===== src/rtl/button_conditioner.sv =====
// rtl/button_conditioner.sv - debounced button with press pulse and optional long-press clear (LONG_PRESS_CLEAR_EN)
module button_conditioner #(
  parameter int DEBOUNCE_CYCLES = 4,
  parameter int HOLD_CYCLES     = 16
) (
  input  logic clk,
  input  logic nrst,
  input  logic button_in,
  output logic enable_pulse,
  output logic clear_pulse,
  output logic button_state
);

  // A single-cycle debounce window still needs a one-bit counter.
  localparam int DW = (DEBOUNCE_CYCLES > 1) ? $clog2(DEBOUNCE_CYCLES) : 1;
  localparam logic [DW-1:0] DB_LAST = DW'(DEBOUNCE_CYCLES - 1);

  typedef enum logic [1:0] {
    IDLE,
    PRESS_CHK,
    HELD,
    RELEASE_CHK
  } state_t;

  logic          sync1_q, sync2_q;
  state_t        state_q, state_d;
  logic [DW-1:0] db_cnt_q, db_cnt_d;
  logic          enable_q, enable_d;
  logic          hold_start;

  // Two-flop synchronizer for the raw asynchronous button level.
  always_ff @(posedge clk) begin
    if (!nrst) begin
      sync1_q <= 1'b0;
      sync2_q <= 1'b0;
    end else begin
      sync1_q <= button_in;
      sync2_q <= sync1_q;
    end
  end

  // Debounce FSM state, debounce counter and registered press pulse.
  always_ff @(posedge clk) begin
    if (!nrst) begin
      state_q  <= IDLE;
      db_cnt_q <= '0;
      enable_q <= 1'b0;
    end else begin
      state_q  <= state_d;
      db_cnt_q <= db_cnt_d;
      enable_q <= enable_d;
    end
  end

  // Next-state logic: a level change is accepted only after DEBOUNCE_CYCLES stable samples.
  always_comb begin
    state_d    = state_q;
    db_cnt_d   = db_cnt_q;
    enable_d   = 1'b0;
    hold_start = 1'b0;
    case (state_q)
      IDLE: begin
        if (sync2_q) begin
          state_d  = PRESS_CHK;
          db_cnt_d = '0;
        end
      end
      PRESS_CHK: begin
        if (!sync2_q) begin
          state_d  = IDLE;
          db_cnt_d = '0;
        end else if (db_cnt_q == DB_LAST) begin
          state_d    = HELD;
          enable_d   = 1'b1;
          hold_start = 1'b1;
        end else begin
          db_cnt_d = db_cnt_q + DW'(1);
        end
      end
      HELD: begin
        if (!sync2_q) begin
          state_d  = RELEASE_CHK;
          db_cnt_d = '0;
        end
      end
      RELEASE_CHK: begin
        if (sync2_q) begin
          state_d = HELD;
        end else if (db_cnt_q == DB_LAST) begin
          state_d = IDLE;
        end else begin
          db_cnt_d = db_cnt_q + DW'(1);
        end
      end
      default: begin
        state_d  = IDLE;
        db_cnt_d = '0;
      end
    endcase
  end

`ifdef LONG_PRESS_CLEAR_EN
  localparam int HW = $clog2(HOLD_CYCLES + 1);
  localparam logic [HW-1:0] HOLD_MAX = HW'(HOLD_CYCLES);
  localparam logic [HW-1:0] HOLD_PRE = HW'(HOLD_CYCLES - 1);

  logic [HW-1:0] hold_cnt_q, hold_cnt_d;
  logic          clear_q, clear_d;

  // Hold counter and long-press pulse registers.
  always_ff @(posedge clk) begin
    if (!nrst) begin
      hold_cnt_q <= '0;
      clear_q    <= 1'b0;
    end else begin
      hold_cnt_q <= hold_cnt_d;
      clear_q    <= clear_d;
    end
  end

  // Count held cycles, freeze during release checking, saturate so the clear fires once per press.
  always_comb begin
    hold_cnt_d = hold_cnt_q;
    clear_d    = 1'b0;
    if (hold_start) begin
      hold_cnt_d = '0;
    end else if ((state_q == HELD) && (hold_cnt_q != HOLD_MAX)) begin
      hold_cnt_d = hold_cnt_q + HW'(1);
      clear_d    = (hold_cnt_q == HOLD_PRE);
    end
  end

  assign clear_pulse = clear_q;
`else
  assign clear_pulse = 1'b0;
`endif

  assign enable_pulse = enable_q;
  assign button_state = (state_q == HELD) || (state_q == RELEASE_CHK);

endmodule


===== config.mk =====
export PLATFORM = ihp-sg13g2
export DESIGN_NAME = button_conditioner
export DESIGN_NICKNAME = d
export VERILOG_FILES = /design/src/rtl/button_conditioner.sv
export SDC_FILE = /design/constraint.sdc
export NUM_CORES = 1
export LEC_CHECK = 0
export BUFFER_PORTS_ARGS = -buffer_cell sg13g2_buf_2
export CAP_MARGIN = 20
export CORE_AREA = 18 18 81 84
export DETAILED_ROUTE_END_ITERATION = 10
export DIE_AREA = 0 0 99 102
export GPL_ROUTABILITY_DRIVEN = 0
export PLACE_DENSITY_LB_ADDON = 0.05
export SKIP_CTS_REPAIR_TIMING = 1
export SLEW_MARGIN = 10
export SYNTH_ARGS = -nofsm -noshare
export SYNTH_HDL_FRONTEND = slang
export SYNTH_SLANG_ARGS = --single-unit

===== constraint.sdc =====
create_clock -name clk -period 0.8 [get_ports clk]
set_input_delay 0.16 -clock clk [delete_from_list [all_inputs] [get_ports clk]]
set_output_delay 0.16 -clock clk [all_outputs]
set_load 0.02 [all_outputs]

Yosys cells after proc, flatten, opt, wreduce, memory -nomap -nowiden
Index checks and enable logic that the tools add are counted.
{"block": "op_classes", "addsub": 1, "n_eq_ne": 9, "muxes": 14, "n_reduce_logical": 5}
{"operator": "$mux W2", "count": 11}
{"operator": "$pmux W2 S4", "count": 2}
{"operator": "$eq A2 B2 Y1 const B", "count": 3}
{"operator": "$ne A2 B2 Y1 const B", "count": 3}
{"operator": "$ne A3 B3 Y1 const B", "count": 2}
{"operator": "$reduce_and A3 Y1", "count": 2}
{"operator": "$reduce_and A4 Y1", "count": 1}
{"operator": "$add A2 B1 Y2 const B", "count": 1}
{"operator": "$eq A2 B1 Y1 const B", "count": 1}
{"operator": "$logic_not A2 Y1", "count": 1}
{"operator": "$logic_or A1 B1 Y1", "count": 1}
{"operator": "$mux W1", "count": 1}
{"block": "totals", "register_bits": 7, "input_bits": 3, "out_inout_bits": 3}

Depth between registers and ports, before layout
Gate-level depths: netlist of the first run.
{"block": "depth", "ltp_word": 4, "ltp_mapped": 4, "depth_no_buf": 3}

Worst setup path after synthesis of the first run
OpenSTA, ideal clock, no wires.
{"block": "synth_path", "kind": "reg-to-reg", "from": "reg state_q[1]", "to": "reg db_cnt_q[1]", "setup_time_ns": 0.141, "arrival_time_ns": 0.615, "slack_ns": 0.044, "stages_incl_launch_ff": 4, "synth_period_minus_slack_ns": 0.756, "path_cell_list": "dfrbpq_1 nand2b_1 nand3b_1 a221oi_1"}
{"block": "synth_between", "elab_chain_cells": 3, "elab_cells_between_ends": 9, "cone_classes": "6 x eq/ne; 1 x mux; 2 x reduce/logical"}
{"element": "start, declared", "line": "26", "source": "state_t state_q, state_d;"}
{"element": "start signal, assigned", "line": "49", "source": "state_q <= state_d;"}
{"element": "$eq A2 B2 Y1 or $logic_not A2 Y1 (tied branches)", "line": "61", "source": "case (state_q)"}
{"element": "$ne A2 B2 Y1 (no line)"}
{"element": "$reduce_and A3 Y1 (no line)"}
{"element": "end signal, assigned", "line": "50", "source": "db_cnt_q <= db_cnt_d;"}
{"element": "end, declared", "line": "27", "source": "logic [DW-1:0] db_cnt_q, db_cnt_d;"}
Parallel ways exist; a longest one is shown, timed or not.
A chain may end at the register's enable or synchronous reset.

Final worst setup path of the first run
{"block": "layout_path", "from": "reg state_q[1]", "to": "out button_state"}
{"block": "layout_between", "elab_chain_cells": 2, "elab_cells_between_ends": 3, "cone_classes": "2 x eq/ne; 1 x reduce/logical"}
{"element": "$eq A2 B2 Y1", "line": "139", "source": "assign button_state = (state_q == HELD) || (state_q == RELEASE_CHK);"}
{"element": "$logic_or A1 B1 Y1 (*)", "line": "139"}
{"element": "end, declared", "line": "11", "source": "output logic button_state"}
Mark *: on every way between the ends. The rest lies on a longest branch, timed or not.

==> flow_summary.toml, run 1 <==
[run_status]
outcome = "complete, no violations"

[global_route]
grt_max_degree = 9
grt_use_metal3 = 0.0282
antenna_found_initial = 0
grt_pass1_wl_mm = 1.56
grt_busiest_layer = "Metal2"
grt_use_total = 0.0157
metal2_usage = 0.0353
grtUsagemetal4 = 0
grt_pass1_vias = 269
grt-ovfl-total = 0

[logic_synthesis]
ys_warn_count = 1
synthTopCellsByArea = "dfrbpq_1, and2_1, nand2b_1, o21ai_1, nand3b_1"
mappedNetlistArea_um2 = 633
synthDistinctLibCells = 20
ys_ff_latch = 7
yosysTopAreaCell = "dfrbpq_1"
ys_seq_area_frac = 0.542
syn_inst = 35
synth.avg_cell_area_um2 = 18.1
yosysTopAreaCellShare = 0.542

[setup_path]
crit_buf_inv = 2
cp_cell_sequence = "buf_8 -> buf_2"
critPathMaxFanout = 6
cpMaxStageDelayCell = "dfrbpq_2"
crit_path_end_kind = "output port"
critical_path_class = "flip-flop to output port"
crit_family = "flip-flops"
arrival_ns = 0.57
critPathRequiredTime_ns = 0.64
slowest_delay_ns = 0.23
cp-start-kind = "flip-flop"

[sta]
slew_violations = 0
fanout_violations = 0
final.period_utilization = 0.911
relSlewSlack = 0.950
fmaxAchievable_ghz = 1.37
worst-slew-pin-transition_ns = 0.126
hold_ws_ns = 0.157
rsz0062_at_grt = "false"
finalCriticalPeriod_ns = 0.729
finalSetupViolations = 0
hold_viol = 0
finClkSkew_ns = 0.00142

[placement]
placed_area_um2 = 728
hpwlAfterDp_um = 790
portBuffers = 4

[clock_network]
clk_pin_slew_ns = 0.05
cts_root_buf = "buf_2"
cts_buffers = 3
ctsLongestPathBuffers = 2
insertion_delay_ns = 0.15
h-tree-depth = 1
cts.sinks = 7
cts_tree = "done"

[routing]
drt_iter0_markers = 11
via_per_inst = 4.89
routedWlPerCell_um = 19.2
drtPass1Iterations = 2
vias = 259
postRouteAntennaNets = 0
post-route-drc-count = 0
wl_mm = 1.02

[die]
die_area_mm2 = 0.0101
taps = 0
initial_core_util = 0.158
io-pin-count = 6
rows = 17
dieHeight_um = 102
die_w_um = 99
core_region_area_mm2 = 0.00401

[power]
p_leak_nw = 200
ir_drop_uv = 3460
p_per_area_mw_per_mm2 = 861

[layout]
multi_input_area_um2 = 240
layout-drive-gt1-share = 0.170
final_area_um2 = 777
antenna_cells = 0
nets = 57
final_util = 0.194
final_cell_mix = "buf_2, tiehi, dfrbpq_1"
area_growth_pct = 22.6
regArea_um2 = 345
num-fill-cells = 308

[run]
cap_violations = 0

[hold_path]
hold_path_class = "primary input to flip-flop"
==> cells in the mapped netlist <==
cell type  instances
a221oi_1           1
or2_1              1
nand4_1            1
tiehi              1
a21oi_1            1
xor2_1             1
nand3b_1           2
buf_1              1
and3_1             1
buf_8              1
nor3_1             2
and2_1             4
tielo              1
nand2_1            1
nand3_1            1
o21ai_1            3
inv_1              1
dfrbpq_1           7
nand2b_1           3
mux2_1             1
==> per-layer routing <==
layer | up-vias | routed length [um]
Metal3 | 0 | 462
Metal4 | 0 | 0
Metal1 | 150 | -
Metal5 | - | 0
Metal2 | 109 | 555
==> worst register-to-register path: stages, from the launching register on <==
cell and delay (ns):
dfrbpq_2 0.23, nand2b_1 0.10, nand3b_1 0.09, a221oi_1 0.16
==> sequential cells by signal (all words and copies together) (netlist names) <==
name          count
state_q           2
sync2_q           1
sync1_q           1
db_cnt_q          2
enable_pulse      1
==> cell families after synthesis <==
logic type	count (synthesis)	synth area share
buf+inv	3	0.0573
xor+xnor	1	0.0229
simple gates	16	0.246
mux	1	0.0287
compound gates	5	0.0802
other cells	2	0.0229
flops	7	0.542
==> report_power, final <==
part / internal [mW] / switching (mW) / total, mW
clock: 0.0779 / 0.0868 / 0.165
sequential: 0.478 / 0.00284 / 0.481
combinational: 0.00896 / 0.0140 / 0.0229
total: 0.565 / 0.104 / 0.669
==> metrics by stage <==
step	TNS, ns	instances	setup slack, ns	power, mW
final	0	53	0.0712	0.669
after global routing	0	53	0.0280	0.705
after global placement	0	49	0.0582	0.510
after CTS	-0.00734	53	-0.00734	0.679
after floorplan	0	41	0.0443	0.506
after detailed placement	0	49	0.0827	0.510
==> area by class of cell <==
class	instances	share of cell area
Inverter	1	0.00701
Clock inverter	1	0.00701
Sequential cell	7	0.444
Multi-Input combinational cell	23	0.308
Timing Repair Buffer	10	0.124
Tie cell	8	0.0748
Clock buffer	3	0.0350
==> final timing paths <==
check / cells after the start / slack (ns) / start / to
hold reg to reg: 1 / 0.27 / sync1_q / sync2_q
setup / recovery: 2 / 0.07 / state_q[1] / button_state
hold / removal: 2 / 0.16 / button_in / sync1_q
setup reg to reg: 3 / 0.09 / state_q[1] / db_cnt_q[1]
Note: power is estimated with default switching activity, not from simulation.
==> inputs of run 2 (changes only) <==
==> constraint.sdc (replaced) <==
create_clock -name clk -period 0.9 [get_ports clk]
set_input_delay 0.18 -clock clk [delete_from_list [all_inputs] [get_ports clk]]
set_output_delay 0.18 -clock clk [all_outputs]
set_load 0.02 [all_outputs]
==> flow_summary.toml, run 2 (synthesized netlist as in run 1, its figures left out) <==
[global_route]
grt_use_total = 0.0173
grt_pass1_wl_mm = 1.76
antenna_found_initial = 0
grt-ovfl-total = 0
grt_max_degree = 9
grt_pass1_vias = 266

[clock_network]
clk_pin_slew_ns = 0.05
cts_buffers = 3
cts_tree = "done"
cts_root_buf = "buf_2"
h-tree-depth = 1
cts.sinks = 7
ctsLongestPathBuffers = 2
insertion_delay_ns = 0.15

[sta]
finalWorstSetupSlack_ns = 0.0790
hold_viol = 0
finClkSkew_ns = 0.00837
relSlewSlack = 0.943
fmaxAchievable_ghz = 1.22
finalCriticalPeriod_ns = 0.821
worst-slew-pin-transition_ns = 0.143
rsz0062_at_grt = "false"
hold_ws_ns = 0.185
tns_ns = 0
slew_violations = 0
final.period_utilization = 0.912
finalSetupViolations = 0
fanout_violations = 0

[die]
rows = 17
dieHeight_um = 102
initial_core_util = 0.158
die_w_um = 99
taps = 0
io-pin-count = 6
die_area_mm2 = 0.0101
core_region_area_mm2 = 0.00401

[setup_path]
cp-start-kind = "flip-flop"
r2r-end = "enable_pulse"
r2r_slack_ns = 0.15
slowest_delay_ns = 0.25
r2r_cells = 3
cpMaxStageDelayCell = "dfrbpq_1"
startpoint = "state_q[1]"
critical_path_class = "flip-flop to output port"
critPathRequiredTime_ns = 0.72
critPathCapture = "button_state"
r2r_start = "state_q[0]"
critPathMaxFanout = 7
crit_path_end_kind = "output port"
arrival_ns = 0.64
cp_cell_sequence = "buf_1 -> buf_2"

[power]
p_per_area_mw_per_mm2 = 803
internal_power_mw = 0.501
ir_drop_uv = 3150
combPwrFrac = 0.032
switching_power_mw = 0.0901
p_leak_nw = 204
total_power_mw = 0.591
power_frac_seq = 0.723
clkPwrFrac = 0.244
swShare = 0.152

[routing]
wl_mm = 1.01
drt_iter0_markers = 50
drtPass1Iterations = 4
vias = 256
routedWlPerCell_um = 20.2
via_per_inst = 5.12
post-route-drc-count = 0
postRouteAntennaNets = 0

[layout]
num-fill-cells = 302
area_growth_pct = 16.3
final_cell_mix = "buf_2, dfrbpq_1, tiehi"
antenna_cells = 0
top_regs = "db_cnt_q: 2 flops, state_q: 2 flops"
final_area_um2 = 737
layout-drive-gt1-share = 0.140
nets = 54

[run_status]
outcome = "complete, no violations"

[placement]
hpwlAfterDp_um = 812
placed_area_um2 = 704
preCtsSetupSlack_ns = 0.173
portBuffers = 4

[hold_path]
hold_path_class = "primary input to flip-flop"

[run]
cap_violations = 0
==> run 2: cell types whose count changed in the layout (fill, tap and decap cells not counted) <==
cell	change
buf_8	-1
dfrbpq_2	-1
dfrbpq_1	+1
buf_1	-2
==> run 2: final cells by class <==
type | instances | area (um2) | share of cell area
repair buffers | 7 | 58.1 | 0.0788
multi-input cells | 23 | 240 | 0.325
flip-flops and latches | 7 | 343 | 0.466
tie cells | 8 | 58.1 | 0.0788
clock buffers | 3 | 27.2 | 0.0369
inverters | 1 | 5.44 | 0.00739
clock inverters | 1 | 5.44 | 0.00739
==> run 2: how the worst min path moves through the flow <==
stage          slack [ns]  cells past startpoint       from  endpoint
3_5_place_dp         0.26                      1    sync1_q   sync2_q
4_1_cts              0.18                      2  button_in   sync1_q
3_3_place_gp         0.25                      1    sync1_q   sync2_q
2_1_floorplan        0.25                      1    sync1_q   sync2_q
6_report             0.19                      2  button_in   sync1_q
5_1_grt              0.17                      2  button_in   sync1_q
==> run 2: stage by stage <==
stage	std cells	utilization
5_1_grt	50	0.184
3_5_place_dp	46	0.176
4_1_cts	50	0.184
6_report	50	0.184
3_3_place_gp	46	0.176
2_1_floorplan	41	-
==> run 2: critical path, delay by kind of cell, from the launching register on <==
kind	cells	cell delay [ns]
flip-flops	1	0.25
buffers and inverters	2	0.24
==> run 2: power groups by stage <==
| stage | Combinational, mW | Sequential [mW] | Clock, mW |
|---|---|---|---|
| after floorplan | 0.0176 | 0.432 | 0 |
| after global placement | 0.0184 | 0.434 | 0 |
| after detailed placement | 0.0189 | 0.434 | 0 |
| after CTS | 0.0190 | 0.427 | 0.155 |
| after global routing | 0.0230 | 0.427 | 0.172 |
| final | 0.0192 | 0.428 | 0.144 |
==> run 2: routing by layer <==
layer | wire (um) | global-route usage
Metal2 | 542 | 0.0433
Metal3 | 456 | 0.0275
Metal4 | 11 | 0
Metal5 | 0 | 0
==> inputs of run 3 (changes only) <==
--- a/config.mk
+++ b/config.mk
@@ -11,6 +11,7 @@
 export DETAILED_ROUTE_END_ITERATION = 10
 export DIE_AREA = 0 0 99 102
 export GPL_ROUTABILITY_DRIVEN = 0
+export MAX_ROUTING_LAYER = Metal4
 export PLACE_DENSITY_LB_ADDON = 0.05
 export SKIP_CTS_REPAIR_TIMING = 1
 export SLEW_MARGIN = 10
==> constraint.sdc (replaced) <==
create_clock -name clk -period 0.9 [get_ports clk]
set_input_delay 0.18 -clock clk [delete_from_list [all_inputs] [get_ports clk]]
set_output_delay 0.18 -clock clk [all_outputs]
set_load 0.01 [all_outputs]
==> flow_summary.toml, run 3 (synthesized netlist as in run 1, its figures left out) <==
[run_status]
outcome = "complete, no violations"

[routing]
wl_mm = 1.01
wl_metal3_um = 457
drtPass1Iterations = 4
wl_metal4_um = 11
routedWlPerCell_um = 20.1
postRouteAntennaNets = 0
via_per_inst = 5.14
drt-metal2-wl_um = 535
post-route-drc-count = 0
vias = 257
drt_iter0_markers = 50

[setup_path]
startpoint = "state_q[1]"
critPathCapture = "button_state"
slowest_delay_ns = 0.25
r2r-end = "enable_pulse"
cpMaxStageDelayCell = "dfrbpq_1"
crit_path_end_kind = "output port"
cp_cell_sequence = "buf_1 -> buf_2"
crit_buf_inv = 2
cp-start-kind = "flip-flop"
r2r_start = "state_q[0]"
critPathMaxFanout = 7
critPathRequiredTime_ns = 0.72
r2r_slack_ns = 0.16
crit_family = "flip-flops"
path_depth = 2
critical_path_class = "flip-flop to output port"
r2r_cells = 3
arrival_ns = 0.62

[clock_network]
ctsLongestPathBuffers = 2
insertion_delay_ns = 0.15
cts_buffers = 3
cts_root_buf = "buf_2"
clk_pin_slew_ns = 0.05
h-tree-depth = 1
cts.sinks = 7
cts_tree = "done"

[placement]
preCtsSetupSlack_ns = 0.173
place_inst = 46
portBuffers = 4
placed_area_um2 = 704
hpwlAfterDp_um = 812

[die]
core_region_area_mm2 = 0.00401
rows = 17
io-pin-count = 6
taps = 0
initial_core_util = 0.158
dieHeight_um = 102
die_w_um = 99
die_area_mm2 = 0.0101

[sta]
relSlewSlack = 0.943
fmaxAchievable_ghz = 1.24
final.period_utilization = 0.893
hold_ws_ns = 0.185
hold_viol = 0
worst-slew-pin-transition_ns = 0.143
finalWorstSetupSlack_ns = 0.0960
fanout_violations = 0
finalSetupViolations = 0
rsz0062_at_grt = "false"
finClkSkew_ns = 0.00744
slew_violations = 0
tns_ns = 0
finalCriticalPeriod_ns = 0.804

[layout]
top_regs = "db_cnt_q: 2 flops, state_q: 2 flops"
final_area_um2 = 737
final_util = 0.184
area_growth_pct = 16.3
final_cell_mix = "buf_2, dfrbpq_1, tiehi"
stdcell_count = 50
layout-drive-gt1-share = 0.140
nets = 54
antenna_cells = 0

[global_route]
antenna_found_initial = 0
grt_pass1_vias = 268
grt_use_total = 0.0239
grt_max_degree = 9
grt-ovfl-total = 0
grt_pass1_wl_mm = 1.76

[run]
cap_violations = 0

[power]
p_per_area_mw_per_mm2 = 801
total_power_mw = 0.590
ir_drop_uv = 3130
p_leak_nw = 204

[hold_path]
hold_path_class = "primary input to flip-flop"
-- run 3: cell counts in the layout (fill, tap and decap cells not counted) --
Identical to the previous run, type by type.
-- run 3: routing by layer --
metal,up-vias,share of wire,track usage
Metal5,-,0,-
Metal3,2,0.45,0.0275
Metal4,0,0.011,0
Metal1,145,-,-
Metal2,110,0.53,0.0433
-- run 3: cell type report --
class	instances	area, um2
Clock inverter	1	5.44
Sequential cell	7	343
Fill cell	302	3270
Timing Repair Buffer	7	58.1
Multi-Input combinational cell	23	240
Clock buffer	3	27.2
Inverter	1	5.44
Tie cell	8	58.1
-- run 3: worst reg2reg max path, delay by kind of cell (launching register included) --
kind	cells	stage delay (ns)
buffers and inverters	1	0.11
and+or+nand+nor	2	0.25
DFF	1	0.24
-- run 3: worst min-delay path by stage --
| stage | startpoint | endpoint | slack [ns] | cells past startpoint |
|---|---|---|---|---|
| floorplan | sync1_q | sync2_q | 0.25 | 1 |
| global placement | sync1_q | sync2_q | 0.25 | 1 |
| detailed placement | sync1_q | sync2_q | 0.26 | 1 |
| CTS | button_in | sync1_q | 0.18 | 2 |
| global route | button_in | sync1_q | 0.17 | 2 |
| finish | button_in | sync1_q | 0.19 | 2 |
-- run 3: where the power goes --
part / switching, mW / internal (mW)
Clock: 0.0740 / 0.0692
Sequential: 0.00351 / 0.424
Combinational: 0.0108 / 0.00755
